$ cat src/rtl/cam_dvp_capture.sv
// DVP camera frame capture: oversampled pclk/sync inputs, byte packing,
// pixel FIFO with valid/ready output and frame bookkeeping.
module cam_dvp_capture #(
  parameter int DATA_W     = 8,
  parameter int BPP        = 2,
  parameter int IMG_W      = 640,
  parameter int IMG_H      = 480,
  parameter int FIFO_DEPTH = 16,
  parameter int XCLK_DIV   = 2,
  parameter int CNT_W      = 16
) (
  input  logic                    clk_i,
  input  logic                    rst_n_i,
  input  logic                    start_i,
  input  logic                    continuous_i,
  input  logic                    abort_i,
  output logic                    xclk_o,
  input  logic                    pclk_i,
  input  logic                    vsync_i,
  input  logic                    hsync_i,
  input  logic [DATA_W-1:0]       data_i,
  output logic [DATA_W*BPP-1:0]   pix_data_o,
  output logic                    pix_valid_o,
  input  logic                    pix_ready_i,
  output logic                    pix_sof_o,
  output logic                    pix_eol_o,
  output logic                    busy_o,
  output logic                    frame_done_o,
  output logic                    overflow_o,
  output logic                    size_err_o,
  output logic [CNT_W-1:0]        frame_cnt_o
);

  localparam int PIX_W = DATA_W * BPP;
  localparam int BC_W  = (BPP > 1) ? $clog2(BPP) : 1;
  localparam int X_W   = $clog2(IMG_W + 1);
  localparam int Y_W   = $clog2(IMG_H + 2);
  localparam int AW    = $clog2(FIFO_DEPTH);
  localparam int XD_W  = (XCLK_DIV > 1) ? $clog2(XCLK_DIV) : 1;

  localparam logic [BC_W-1:0] BC_LAST = BC_W'(BPP - 1);
  localparam logic [X_W-1:0]  X_MAX   = X_W'(IMG_W);
  localparam logic [X_W-1:0]  X_LAST  = X_W'(IMG_W - 1);
  localparam logic [Y_W-1:0]  Y_EXP   = Y_W'(IMG_H);
  localparam logic [Y_W-1:0]  Y_SAT   = Y_W'(IMG_H + 1);
  localparam logic [XD_W-1:0] XD_LAST = XD_W'(XCLK_DIV - 1);
  localparam logic [AW:0]     F_FULL  = (AW + 1)'(FIFO_DEPTH);

  typedef enum logic [1:0] {
    IDLE, SYNC, WAIT_FRAME, CAPTURE
  } state_t;

  state_t state;

  logic [XD_W-1:0] xdiv_q;

  always_ff @(posedge clk_i or negedge rst_n_i) begin
    if (!rst_n_i) begin
      xdiv_q <= '0;
      xclk_o <= 1'b0;
    end else if (xdiv_q == XD_LAST) begin
      xdiv_q <= '0;
      xclk_o <= ~xclk_o;
    end else begin
      xdiv_q <= xdiv_q + 1'b1;
    end
  end

  logic [1:0]        pclk_s, vs_s, hs_s;
  logic [DATA_W-1:0] d_s0, d_s1;
  logic              pclk_d, vs_d, hs_d;

  always_ff @(posedge clk_i or negedge rst_n_i) begin
    if (!rst_n_i) begin
      pclk_s <= '0;
      vs_s   <= '0;
      hs_s   <= '0;
      d_s0   <= '0;
      d_s1   <= '0;
      pclk_d <= 1'b0;
      vs_d   <= 1'b0;
      hs_d   <= 1'b0;
    end else begin
      pclk_s <= {pclk_s[0], pclk_i};
      vs_s   <= {vs_s[0], vsync_i};
      hs_s   <= {hs_s[0], hsync_i};
      d_s0   <= data_i;
      d_s1   <= d_s0;
      pclk_d <= pclk_s[1];
      vs_d   <= vs_s[1];
      hs_d   <= hs_s[1];
    end
  end

  logic pclk_rise, vs_rise, vs_fall, hs_fall, take;

  assign pclk_rise = pclk_s[1] & ~pclk_d;
  assign vs_rise   = vs_s[1] & ~vs_d;
  assign vs_fall   = ~vs_s[1] & vs_d;
  assign hs_fall   = ~hs_s[1] & hs_d;
  assign take      = (state == CAPTURE) && pclk_rise && hs_s[1];

  logic [BC_W-1:0]  byte_cnt;
  logic [X_W-1:0]   x_cnt;
  logic [Y_W-1:0]   y_cnt;
  logic [PIX_W-1:0] pix_sh, pix_next;
  logic             cont_q;
  logic             push_q, push_sof_q, push_eol_q;
  logic [PIX_W-1:0] push_data_q;

  // first byte of a pixel lands in the most significant slot
  always_comb begin
    pix_next = pix_sh;
    pix_next[(BPP - 1 - int'(byte_cnt)) * DATA_W +: DATA_W] = d_s1;
  end

  logic [AW-1:0]      wr_ptr, rd_ptr;
  logic [AW:0]        count;
  logic               full, pop, wr_en, ovf_evt;
  logic [PIX_W+1:0]   mem [FIFO_DEPTH];
  logic [PIX_W+1:0]   head;

  assign full        = (count == F_FULL);
  assign pix_valid_o = (count != '0);
  assign pop         = pix_valid_o && pix_ready_i;
  assign wr_en       = push_q && (!full || pop);
  assign ovf_evt     = push_q && full && !pop;
  assign head        = mem[rd_ptr];
  assign pix_data_o  = pix_valid_o ? head[PIX_W-1:0] : '0;
  assign pix_sof_o   = pix_valid_o & head[PIX_W+1];
  assign pix_eol_o   = pix_valid_o & head[PIX_W];
  assign busy_o      = (state != IDLE);

  always_ff @(posedge clk_i or negedge rst_n_i) begin
    if (!rst_n_i) begin
      state        <= IDLE;
      byte_cnt     <= '0;
      x_cnt        <= '0;
      y_cnt        <= '0;
      pix_sh       <= '0;
      cont_q       <= 1'b0;
      push_q       <= 1'b0;
      push_sof_q   <= 1'b0;
      push_eol_q   <= 1'b0;
      push_data_q  <= '0;
      frame_done_o <= 1'b0;
      frame_cnt_o  <= '0;
      overflow_o   <= 1'b0;
      size_err_o   <= 1'b0;
    end else begin
      frame_done_o <= 1'b0;
      push_q       <= 1'b0;
      if (ovf_evt) overflow_o <= 1'b1;
      if (abort_i) begin
        state    <= IDLE;
        byte_cnt <= '0;
        x_cnt    <= '0;
        y_cnt    <= '0;
      end else begin
        unique case (state)
          IDLE: begin
            if (start_i) begin
              state      <= SYNC;
              cont_q     <= continuous_i;
              overflow_o <= 1'b0;
              size_err_o <= 1'b0;
              byte_cnt   <= '0;
              x_cnt      <= '0;
              y_cnt      <= '0;
            end
          end
          SYNC: begin
            if (vs_s[1]) state <= WAIT_FRAME;
          end
          WAIT_FRAME: begin
            if (vs_fall) begin
              state    <= CAPTURE;
              byte_cnt <= '0;
              x_cnt    <= '0;
              y_cnt    <= '0;
            end
          end
          CAPTURE: begin
            if (vs_rise) begin
              frame_done_o <= 1'b1;
              frame_cnt_o  <= frame_cnt_o + 1'b1;
              if (y_cnt != Y_EXP) size_err_o <= 1'b1;
              state <= cont_q ? WAIT_FRAME : IDLE;
            end else if (hs_fall) begin
              if (y_cnt != Y_SAT) y_cnt <= y_cnt + 1'b1;
              x_cnt    <= '0;
              byte_cnt <= '0;
              if (x_cnt != X_MAX || byte_cnt != '0)
                size_err_o <= 1'b1;
            end else if (take) begin
              if (x_cnt == X_MAX) begin
                size_err_o <= 1'b1;
              end else begin
                pix_sh <= pix_next;
                if (byte_cnt == BC_LAST) begin
                  byte_cnt    <= '0;
                  x_cnt       <= x_cnt + 1'b1;
                  push_q      <= 1'b1;
                  push_data_q <= pix_next;
                  push_sof_q  <= (x_cnt == '0) && (y_cnt == '0);
                  push_eol_q  <= (x_cnt == X_LAST);
                end else begin
                  byte_cnt <= byte_cnt + 1'b1;
                end
              end
            end
          end
          default: state <= IDLE;
        endcase
      end
    end
  end

  // a pop on a full FIFO frees the slot the same-cycle push writes into
  always_ff @(posedge clk_i or negedge rst_n_i) begin
    if (!rst_n_i) begin
      wr_ptr <= '0;
      rd_ptr <= '0;
      count  <= '0;
    end else if (abort_i) begin
      wr_ptr <= '0;
      rd_ptr <= '0;
      count  <= '0;
    end else begin
      if (wr_en) wr_ptr <= wr_ptr + 1'b1;
      if (pop)   rd_ptr <= rd_ptr + 1'b1;
      count <= count + {{AW{1'b0}}, wr_en}
                     - {{AW{1'b0}}, pop};
    end
  end

  always_ff @(posedge clk_i) begin
    if (wr_en) mem[wr_ptr] <= {push_sof_q, push_eol_q, push_data_q};
  end

endmodule

$ cat config.mk
export PLATFORM = ihp-sg13g2
export DESIGN_NAME = cam_dvp_capture
export DESIGN_NICKNAME = d
export VERILOG_FILES = /design/src/rtl/cam_dvp_capture.sv
export SDC_FILE = /design/constraint.sdc
export NUM_CORES = 1
export LEC_CHECK = 0
export BUFFER_PORTS_ARGS = -buffer_cell sg13g2_buf_2
export CORE_ASPECT_RATIO = 1.2
export CORE_MARGIN = 17
export CORE_UTILIZATION = 40
export CTS_CLUSTER_DIAMETER = 60
export DETAILED_ROUTE_END_ITERATION = 6
export PLACE_DENSITY = 0.7
export SLEW_MARGIN = 20
export SYNTH_ARGS = -nofsm -noshare
export SYNTH_HDL_FRONTEND = slang
export SYNTH_SLANG_ARGS = --single-unit
$ cat constraint.sdc
create_clock -name clk_i -period 1.4 [get_ports clk_i]
set_clock_uncertainty 0.05 [all_clocks]
set_input_delay 0.14 -clock clk_i [delete_from_list [all_inputs] [get_ports clk_i]]
set_output_delay 0.14 -clock clk_i [all_outputs]
set_load 0.02 [all_outputs]
==> results of run 1 <==
-- worst min-delay path by stage --
stage / endpoint / depth (start not counted)
3_3_place_gp: vs_s[1] / 0
6_report: state[0] / 5
2_1_floorplan: d_s0[0] / 0
5_1_grt: state[0] / 5
4_1_cts: state[0] / 5
3_5_place_dp: vs_s[1] / 0
-- layout make-up --
class                      instances  area, sq um  share of cell area (%)
multi-input combinational        705        12200                    30.1
clock buffer                      68         3060                    7.54
inverter                          20          111                   0.273
sequential                       397        19500                    47.9
timing repair buffer             303         3660                    9.01
clock inverter                     3         18.1                  0.0447
tie                              288         2090                    5.15
-- routing by layer --
layer | track usage [%] | vias to the layer above | wire length [microns] | part of all wire (%)
Metal4 | 0.0573 | 2 | 707 | 1.2
Metal2 | 18.6 | 5135 | 32300 | 55
Metal5 | 0 | - | 1 | 0.0017
Metal3 | 11.4 | 105 | 25400 | 44
Metal1 | - | 5711 | - | -
-- where the power goes --
group	switching, mW	internal (mW)	total (mW)
sequential	0.0487	15.5	15.6
clock	3.40	7.00	10.4
combinational	1.06	1.59	2.65
-- critical path, delay by kind of cell, from the launching register on --
kind,cells,cell delay (ns)
buf+inv,4,0.37
flops,1,0.19
simple gates,1,0.12
mux,2,0.45
-- cells in the mapped netlist, types with 5 or more instances --
cell,instances
a21o_1,6
a21oi_1,29
a221oi_1,8
and2_1,22
buf_1,57
buf_16,5
buf_2,27
buf_4,11
buf_8,33
dfrbpq_1,397
inv_1,20
mux2_1,328
mux4_1,84
nand2_1,28
nand2b_1,9
nand3_1,16
nand3b_1,6
nand4_1,12
nor2_1,35
nor2b_1,16
nor3_1,14
nor4_1,11
o21ai_1,28
xnor2_1,14
xor2_1,14
-- flip-flops by register name, summed over array words and instances, names as in the netlist, 2 cells and up --
register / flops
vs_s: 2
x_cnt: 10
state: 2
pclk_s: 2
push_data_q: 16
rd_ptr: 4
mem: 288
y_cnt: 9
wr_ptr: 4
frame_cnt_o: 16
d_s1: 8
hs_s: 2
d_s0: 8
count: 5
pix_sh: 8
-- cells by family (layout without fill, tap and decap cells) --
family          count (synthesis)  in the layout
other cells                     1            288
mux                           412            412
compound gates                 78             78
buf+inv                       153            394
simple gates                  187            187
xor+xnor                       28             28
flops                         397            397
-- timing repair --
item / 4_1_cts / 5_1_grt
gates cloned: 0 / 0
hold buffers: 12 / 0
pin swaps: 7 / 13
gates resized for setup: 53 / 35
hold endpoints to repair: 12 / 0
setup endpoints to repair: 85 / 198
setup buffers: 3 / 23
-- stage by stage --
stage	utilization (%)	std cells
after floorplan	-	1543
after global placement	44.2	1677
after detailed placement	44.2	1677
after CTS	48.7	1763
after global routing	49.1	1784
final	49.1	1784
==> results.py, run 1 <==
metrics = {
    "outcome": {
        "status": "finished, violations left",
        "violations": "setup timing",
    },
    "cts": {
        "cts_root_buf": "buf_16",
        "clkTransAtPathRegs_ns": 0.03,
        "cts_max_path_buffers": 3,
        "cts_tree": "built",
        "cts_max_level": 3,
        "cts_buffers": 61,
        "clock_latency_ns": 0.28,
        "cts_sinks": 397,
    },
    "sta": {
        "slew_violations": 0,
        "fin_hold_ws_ns": 0.0897,
        "fmax_ghz": 0.623,
        "finalSetupViolations": 18,
        "worst_slack_ns": -0.205,
        "fin_crit_sh_pct": 115,
        "tightest_slew_ns": 0.331,
        "finalCriticalPeriod_ns": 1.61,
        "rsz0062_at_grt": "yes",
        "setup_tns_ns": -2.64,
        "fanout_violations": 0,
        "hold_viol": 0,
        "slew_headroom_pct": 86.8,
    },
    "place": {
        "dp_hpwl_microns": 43300,
        "dp_worst_setup_slack_ns": -0.191,
        "io_buffers": 56,
        "placed_cell_area_sq_um": 36600,
        "gp_congestion": 0.507,
    },
    "die": {
        "dieWidth_microns": 298,
        "dieArea_sq_um": 105000,
        "ioPinCount": 57,
        "fp.coreArea_sq_um": 82700,
        "die_height_microns": 351,
        "num_tap_cells": 0,
        "placement_rows": 83,
        "initial_core_util_pct": 40.5,
    },
    "logic_synthesis": {
        "muxShareOfSynthArea_pct": 27.3,
        "ys_ff_latch": 397,
        "synthCells": 1256,
        "yosysSeqAreaShare_pct": 58.1,
        "synthSimpleGateAreaFrac_pct": 5.18,
        "syn_area_per_cell_sq_um": 26.7,
        "yosys-top-cells-area": "dfrbpq_1 (58%), mux2_1 (18%), mux4_1 (9.6%)",
        "synth_compound_area_share_pct": 2.38,
        "yosysWarnings": 1,
        "synth_comb_area_leader": "multiplexers",
        "yosys.area.top_type": "dfrbpq_1",
        "yosys.area_share.xor_xnor_pct": 1.21,
        "synth.distinct_cells": 38,
        "synth_ff_type": "dfrbpq_1",
        "netlist_area_sq_um": 33500,
        "synthDominantCellAreaShare_pct": 58.1,
    },
    "worst_setup_path": {
        "cp-endpoint": "pix_sof_o",
        "rrSetupSlack_ns": 0.03,
        "r2r-start": "count[2]",
        "crit_fanout": 8,
        "worst_setup_path_end_kind": "output port",
        "worst-r2r-cell-count": 7,
        "cp.arrival_ns": 1.42,
        "path_cells": "buf_8, buf_16, buf_1, mux4_1, mux4_1, and2_2, buf_8",
        "cp-startpoint": "rd_ptr[0]",
        "worst-endpoint-required_ns": 1.21,
        "rr_endpoint": "mem[4][17]",
        "crit_path_max_incr_delay_ns": 0.24,
        "critPathLaunchType": "register",
        "critPathKind": "register to output port",
        "crit_slowest_cell": "mux4_1",
    },
    "cells_and_area": {
        "final_common_cell": "dfrbpq_1",
        "final_nets": 1793,
        "mostFrequentLayoutCells": "dfrbpq_1 (394), mux2_1 (328), tiehi (288)",
        "fillers": 4361,
        "n_antenna_cell": 0,
        "drive_above_1_share_pct": 15.7,
        "syn2layout_area_growth_pct": 21.3,
        "final_area_sq_um": 40600,
    },
    "grt": {
        "grt_pass1_wl_microns": 88800,
        "grt_max_degree": 9,
        "grt_antenna_before_repair": 0,
        "grt.overflow.total": 0,
        "grtUsageTotal_pct": 7.33,
        "grt_pass1_vias": 11900,
    },
    "power_and_ir_drop": {
        "powerDensity_nw_per_um2": 705,
        "peakVddDrop_mv": 23.5,
        "p_leak_nw": 2940,
        "total_power_mw": 28.6,
    },
    "route": {
        "wl_per_cell_microns": 32.8,
        "ant_nets": 0,
        "vias_per_cell": 6.14,
        "routed_wl_microns": 58400,
        "drcViolationCount": 0,
        "detailedRoute.firstPassIterationCount": 4,
        "via_count": 11000,
        "drt_iter0_drc": 457,
    },
    "worst_hold_path": {
        "min_from": "start_i",
        "hp-class": "input port to register",
    },
    "job": {
        "maxCapViolCount": 0,
    },
}
(Power assumes the default switching activity.)
==> inputs of run 2 (changes only) <==
--- a/config.mk
+++ b/config.mk
@@ -6,7 +6,7 @@
 export NUM_CORES = 1
 export LEC_CHECK = 0
 export BUFFER_PORTS_ARGS = -buffer_cell sg13g2_buf_2
-export CORE_ASPECT_RATIO = 1.2
+export CORE_ASPECT_RATIO = 2
 export CORE_MARGIN = 17
 export CORE_UTILIZATION = 40
 export CTS_CLUSTER_DIAMETER = 60
==> results.py, run 2 (same netlist as run 1, synthesis figures left out) <==
metrics = {
    "outcome": {
        "status": "finished, violations left",
        "violations": "setup timing",
    },
    "sta": {
        "fin_crit_sh_pct": 114,
        "fanout_violations": 0,
        "fmax_ghz": 0.629,
        "fin_hold_ws_ns": 0.0482,
        "hold_viol": 0,
        "finalCriticalPeriod_ns": 1.59,
        "rsz0062_at_grt": "yes",
        "finalSetupViolations": 67,
        "worst_slack_ns": -0.189,
        "slew_violations": 0,
        "slew_headroom_pct": 85.9,
        "tightest_slew_ns": 0.353,
    },
    "die": {
        "dieWidth_microns": 239,
        "num_tap_cells": 0,
        "placement_rows": 107,
        "ioPinCount": 57,
        "die_height_microns": 443,
        "initial_core_util_pct": 40.6,
        "fp.coreArea_sq_um": 82500,
        "dieArea_sq_um": 106000,
    },
    "place": {
        "io_buffers": 56,
        "gp_congestion": 0.486,
        "dp_hpwl_microns": 44400,
        "dp_worst_setup_slack_ns": -0.0667,
    },
    "worst_setup_path": {
        "cp.arrival_ns": 1.40,
        "worst-endpoint-required_ns": 1.21,
        "worst_setup_path_end_kind": "output port",
        "crit_fanout": 8,
        "critPathKind": "register to output port",
        "critPathLaunchType": "register",
    },
    "route": {
        "drcViolationCount": 0,
        "detailedRoute.firstPassIterationCount": 4,
        "via_count": 11300,
        "routed_wl_microns": 59600,
        "vias_per_cell": 6.22,
        "wl_per_cell_microns": 33.0,
        "drt_iter0_drc": 712,
        "ant_nets": 0,
    },
    "grt": {
        "grt_max_degree": 9,
        "grtUsageTotal_pct": 7.43,
        "grt.overflow.total": 0,
        "grt_pass1_wl_microns": 89600,
        "grt_antenna_before_repair": 0,
        "grt_pass1_vias": 11700,
    },
    "cts": {
        "clkTransAtPathRegs_ns": 0.03,
        "cts_max_level": 3,
        "cts_buffers": 60,
        "cts_max_path_buffers": 3,
        "cts_tree": "built",
        "cts_root_buf": "buf_16",
        "clock_latency_ns": 0.29,
        "cts_sinks": 397,
    },
    "power_and_ir_drop": {
        "peakVddDrop_mv": 6.46,
        "p_leak_nw": 2910,
        "powerDensity_nw_per_um2": 688,
    },
    "cells_and_area": {
        "multi_input_area_sq_um": 12200,
        "final_nets": 1818,
        "fillers": 4277,
        "mostFrequentLayoutCells": "dfrbpq_1 (390), mux2_1 (327), tiehi (288)",
        "largest_reg_flops": 288,
        "n_antenna_cell": 0,
        "drive_above_1_share_pct": 16.0,
        "syn2layout_area_growth_pct": 23.7,
        "largest-register": "mem",
        "seq_area_sq_um": 19500,
        "final_common_cell": "dfrbpq_1",
        "reg_top3": "mem x288, frame_cnt_o x16, push_data_q x16",
    },
    "job": {
        "maxCapViolCount": 0,
    },
    "worst_hold_path": {
        "hp-class": "input port to asynchronous set/reset pin",
    },
}
[run 2: cell count changes in the layout (fill, tap and decap cells not counted), moves of 2 or more]
| cell | before | now |
|---|---|---|
| dfrbpq_2 | 3 | 7 |
| a21oi_1 | 25 | 23 |
| a21oi_2 | 6 | 8 |
| nor2b_2 | 6 | 9 |
| buf_16 | 70 | 87 |
| buf_2 | 85 | 71 |
| buf_1 | 124 | 146 |
| nor2b_1 | 10 | 7 |
| dfrbpq_1 | 394 | 390 |
| and2_1 | 15 | 17 |
| and2_2 | 8 | 6 |
[run 2: power by group]
part	switching (mW)	internal, mW
logic	1.04	1.61
registers	0.0569	15.5
clock network	3.42	6.85
total	4.53	24.0
[run 2: stage by stage]
stage | cell area (sq um) | power (mW) | util [%] | cells | setup TNS [ns]
after floorplan | 35600 | 17.3 | - | 1543 | 0
after global placement | 36800 | 17.9 | 44.6 | 1687 | -0.0761
after detailed placement | 36800 | 17.9 | 44.6 | 1687 | -0.422
after CTS | 40400 | 28.5 | 48.9 | 1776 | -3.97
after global routing | 41400 | 29.2 | 50.2 | 1809 | -9.56
final | 41400 | 28.5 | 50.2 | 1809 | -3.23
[run 2: worst max-delay path, cell delays in order (launching register included)]
cell      delay (ns)
dfrbpq_2        0.21
buf_16          0.10
buf_1           0.19
mux4_1          0.19
mux4_1          0.20
and2_1          0.11
buf_2           0.11
[run 2: metal layers]
metal / wire, microns / track usage [%]
Metal5: 0 / 0
Metal4: 1500 / 0.140
Metal3: 21700 / 9.57
Metal2: 36500 / 21.4
[run 2: worst paths after layout]
| path | end | startpoint | cells after the start | slack, ns |
|---|---|---|---|---|
| worst max-delay path | pix_data_o[0] | rd_ptr[0] | 6 | -0.19 |
| worst min-delay path | y_cnt[6] | rst_n_i | 1 | 0.05 |
| worst max register to register | mem[4][10] | count[1] | 8 | -0.04 |
| worst min register to register | pclk_s[1] | pclk_s[0] | 0 | 0.14 |
| max in group asynchronous | push_data_q[12] | rst_n_i | 3 | 0.76 |
| min in group clk_i | state[0] | start_i | 5 | 0.09 |
[run 2: layout make-up]
class | instances | area share (%)
clock inverter | 4 | 0.0613
timing repair buffer | 329 | 10.9
tie | 288 | 5.05
inverter | 20 | 0.263
sequential | 397 | 47.0
clock buffer | 66 | 7.23
multi-input combinational | 705 | 29.5
[run 2: timing repair]
item,4_1_cts,5_1_grt
pin swaps,5,20
setup endpoints to repair,43,249
hold buffers,12,0
setup buffers,7,35
resized for setup,43,91
endpoints found under the hold margin,12,0
==> inputs of run 3 (changes only) <==
--- a/config.mk
+++ b/config.mk
@@ -5,6 +5,7 @@
 export SDC_FILE = /design/constraint.sdc
 export NUM_CORES = 1
 export LEC_CHECK = 0
+export ABC_AREA = 1
 export BUFFER_PORTS_ARGS = -buffer_cell sg13g2_buf_2
 export CORE_ASPECT_RATIO = 2
 export CORE_MARGIN = 17
@@ -12,6 +13,7 @@
 export CTS_CLUSTER_DIAMETER = 60
 export DETAILED_ROUTE_END_ITERATION = 6
 export PLACE_DENSITY = 0.7
+export SKIP_LAST_GASP = 1
 export SLEW_MARGIN = 20
 export SYNTH_ARGS = -nofsm -noshare
 export SYNTH_HDL_FRONTEND = slang
==> results.py, run 3 <==
metrics = {
    "grt": {
        "grt.overflow.total": 0,
        "grtUsageTotal_pct": 9.23,
        "grt_pass1_vias": 15300,
        "grt_pass1_wl_microns": 112000,
        "grt_max_degree": 9,
        "grt_antenna_before_repair": 0,
    },
    "job": {
        "maxCapViolCount": 0,
    },
    "place": {
        "dp_hpwl_microns": 54200,
        "gp_congestion": 0.500,
        "io_buffers": 56,
        "placed_cell_area_sq_um": 37600,
    },
    "cells_and_area": {
        "final_common_cell": "dfrbpq_1",
        "n_antenna_cell": 0,
        "syn2layout_area_growth_pct": 37.4,
        "final_area_sq_um": 45600,
        "largest-register": "mem",
        "reg_top3": "mem x288, frame_cnt_o x16, push_data_q x16",
        "drive_above_1_share_pct": 21.0,
        "final_nets": 2643,
        "mostFrequentLayoutCells": "dfrbpq_1 (391), o21ai_1 (385), nand2_1 (315)",
        "multi_input_area_sq_um": 11600,
        "seq_area_sq_um": 19500,
        "largest_reg_flops": 288,
        "fillers": 4086,
    },
    "sta": {
        "slew_violations": 0,
        "rsz0062_at_grt": "yes",
        "tightest_slew_ns": 0.362,
        "slew_headroom_pct": 85.6,
        "fanout_violations": 0,
        "setup_tns_ns": -23.33,
        "fin_crit_sh_pct": 124,
        "finalSetupViolations": 285,
        "finalCriticalPeriod_ns": 1.74,
        "fmax_ghz": 0.575,
        "worst_slack_ns": -0.339,
        "hold_viol": 0,
    },
    "cts": {
        "clock_latency_ns": 0.29,
        "cts_buffers": 59,
        "cts_max_level": 3,
        "cts_root_buf": "buf_16",
        "cts_sinks": 397,
        "cts_tree": "built",
        "cts_max_path_buffers": 3,
        "clkTransAtPathRegs_ns": 0.03,
    },
    "route": {
        "dr_wl_metal4_microns": 8320,
        "routed_wl_microns": 78100,
        "detailedRoute.firstPassIterationCount": 6,
        "ant_nets": 0,
        "drt_iter0_drc": 1473,
        "via_count": 16700,
        "wl_metal2_microns": 45200,
        "vias_per_cell": 6.33,
        "top_layer_used": "Metal5",
        "wl_per_cell_microns": 29.7,
        "metal3_length_microns": 24500,
        "drcViolationCount": 0,
    },
    "worst_setup_path": {
        "worst-endpoint-required_ns": 1.21,
        "crit_slowest_cell": "dfrbpq_2",
        "cp.arrival_ns": 1.55,
        "path_cells": "buf_8, buf_8, buf_1, a21oi_1, o21ai_1, nand4_1, o21ai_1, a21oi_1, buf_2",
        "critPathKind": "register to output port",
        "critPathLaunchType": "register",
        "worst_setup_path_end_kind": "output port",
        "crit_path_max_incr_delay_ns": 0.23,
        "crit_fanout": 8,
    },
    "logic_synthesis": {
        "synth.distinct_cells": 33,
        "yosys.area.top_type": "dfrbpq_1",
        "synth_comb_area_leader": "compound AO/OA/AOI/OAI gates",
        "yosysSeqAreaShare_pct": 58.7,
        "synthCells": 1930,
        "muxShareOfSynthArea_pct": 0.821,
        "synth_ff_type": "dfrbpq_1",
        "syn_area_per_cell_sq_um": 17.2,
        "synthSimpleGateAreaFrac_pct": 14.7,
        "ys_ff_latch": 397,
        "yosysMostFrequentCell": "dfrbpq_1",
        "netlist_area_sq_um": 33200,
        "synth_compound_area_share_pct": 17.2,
        "yosys-top-cells-area": "dfrbpq_1 (59%), o21ai_1 (11%), nand2_1 (8.6%)",
        "synthDominantCellAreaShare_pct": 58.7,
        "yosys-top-cells-count": "dfrbpq_1 (397), nand2_1 (392), o21ai_1 (385)",
        "yosys.area_share.xor_xnor_pct": 0.700,
        "yosysWarnings": 1,
    },
    "die": {
        "die_height_microns": 441,
        "placement_rows": 107,
        "fp.coreArea_sq_um": 82100,
        "dieArea_sq_um": 105000,
        "num_tap_cells": 0,
        "initial_core_util_pct": 40.4,
        "ioPinCount": 57,
        "dieWidth_microns": 238,
    },
    "power_and_ir_drop": {
        "peakVddDrop_mv": 22.3,
        "p_leak_nw": 2700,
        "powerDensity_nw_per_um2": 693,
        "total_power_mw": 31.6,
    },
    "outcome": {
        "status": "finished, violations left",
        "violations": "setup timing",
    },
    "worst_hold_path": {
        "hp-class": "input port to asynchronous set/reset pin",
    },
}
run 3: report_power, final:
group          internal [mW]  switching [mW]
logic                   1.87            2.93
clock network           6.79            3.45
registers               16.3           0.242
total                   24.9            6.62
run 3: timing repair:
action	in CTS	in global routing
pin swaps	49	51
setup buffers	56	44
gates resized for setup	262	219
endpoints found under the hold margin	12	0
hold buffers	12	0
endpoints found under the setup margin	223	355
run 3: per-layer routing:
metal / vias to the layer above / track usage [%]
Metal1: 7968 / -
Metal2: 7706 / 27.2
Metal3: 962 / 10.6
Metal4: 14 / 0.731
Metal5: - / 0
run 3: cell type report:
| type | count | area share (%) |
|---|---|---|
| tie cells | 288 | 4.59 |
| inverters | 132 | 1.67 |
| clock buffers | 66 | 6.52 |
| multi-input cells | 1254 | 25.5 |
| repair buffers | 494 | 19.0 |
| flip-flops and latches | 397 | 42.7 |
run 3: worst paths after layout:
kind | startpoint | to | slack, ns | depth (start not counted)
max | rd_ptr[2] | pix_data_o[3] | -0.34 | 9
min | rst_n_i | y_cnt[6] | 0.08 | 1
max reg2reg | count[3] | mem[8][6] | -0.21 | 14
min reg2reg | d_s0[0] | d_s1[0] | 0.14 | 0
max in group asynchronous | rst_n_i | d_s1[7] | 0.80 | 3
min in group clk_i | abort_i | state[1] | 0.08 | 4
run 3: critical path, delay by kind of cell, from the launching register on:
kind,cells,cell delay [ns]
flip-flops,1,0.23
AND/OR/NAND/NOR,1,0.17
AO/OA/AOI/OAI,4,0.37
buffers and inverters,4,0.48
run 3: kinds of logic (layout without fill, tap and decap cells):
logic type,after synthesis,count (layout)
buffers and inverters,278,692
AOI/OAI and AO/OA,608,608
other,1,288
and+or+nand+nor,615,615
xor gates and xnor gates,16,16
muxes,15,15
DFF,397,397
run 3: through the flow:
step | cells | setup WS (ns) | utilization, % | hold slack (ns)
after floorplan | 2217 | 0.0326 | - | 0.122
after global placement | 2466 | -0.194 | 45.7 | 0.134
after detailed placement | 2466 | -0.184 | 45.7 | 0.134
after CTS | 2595 | -0.279 | 52.6 | 0.0321
after global routing | 2631 | -0.494 | 55.5 | 0.0335
final | 2631 | -0.339 | 55.5 | 0.0804
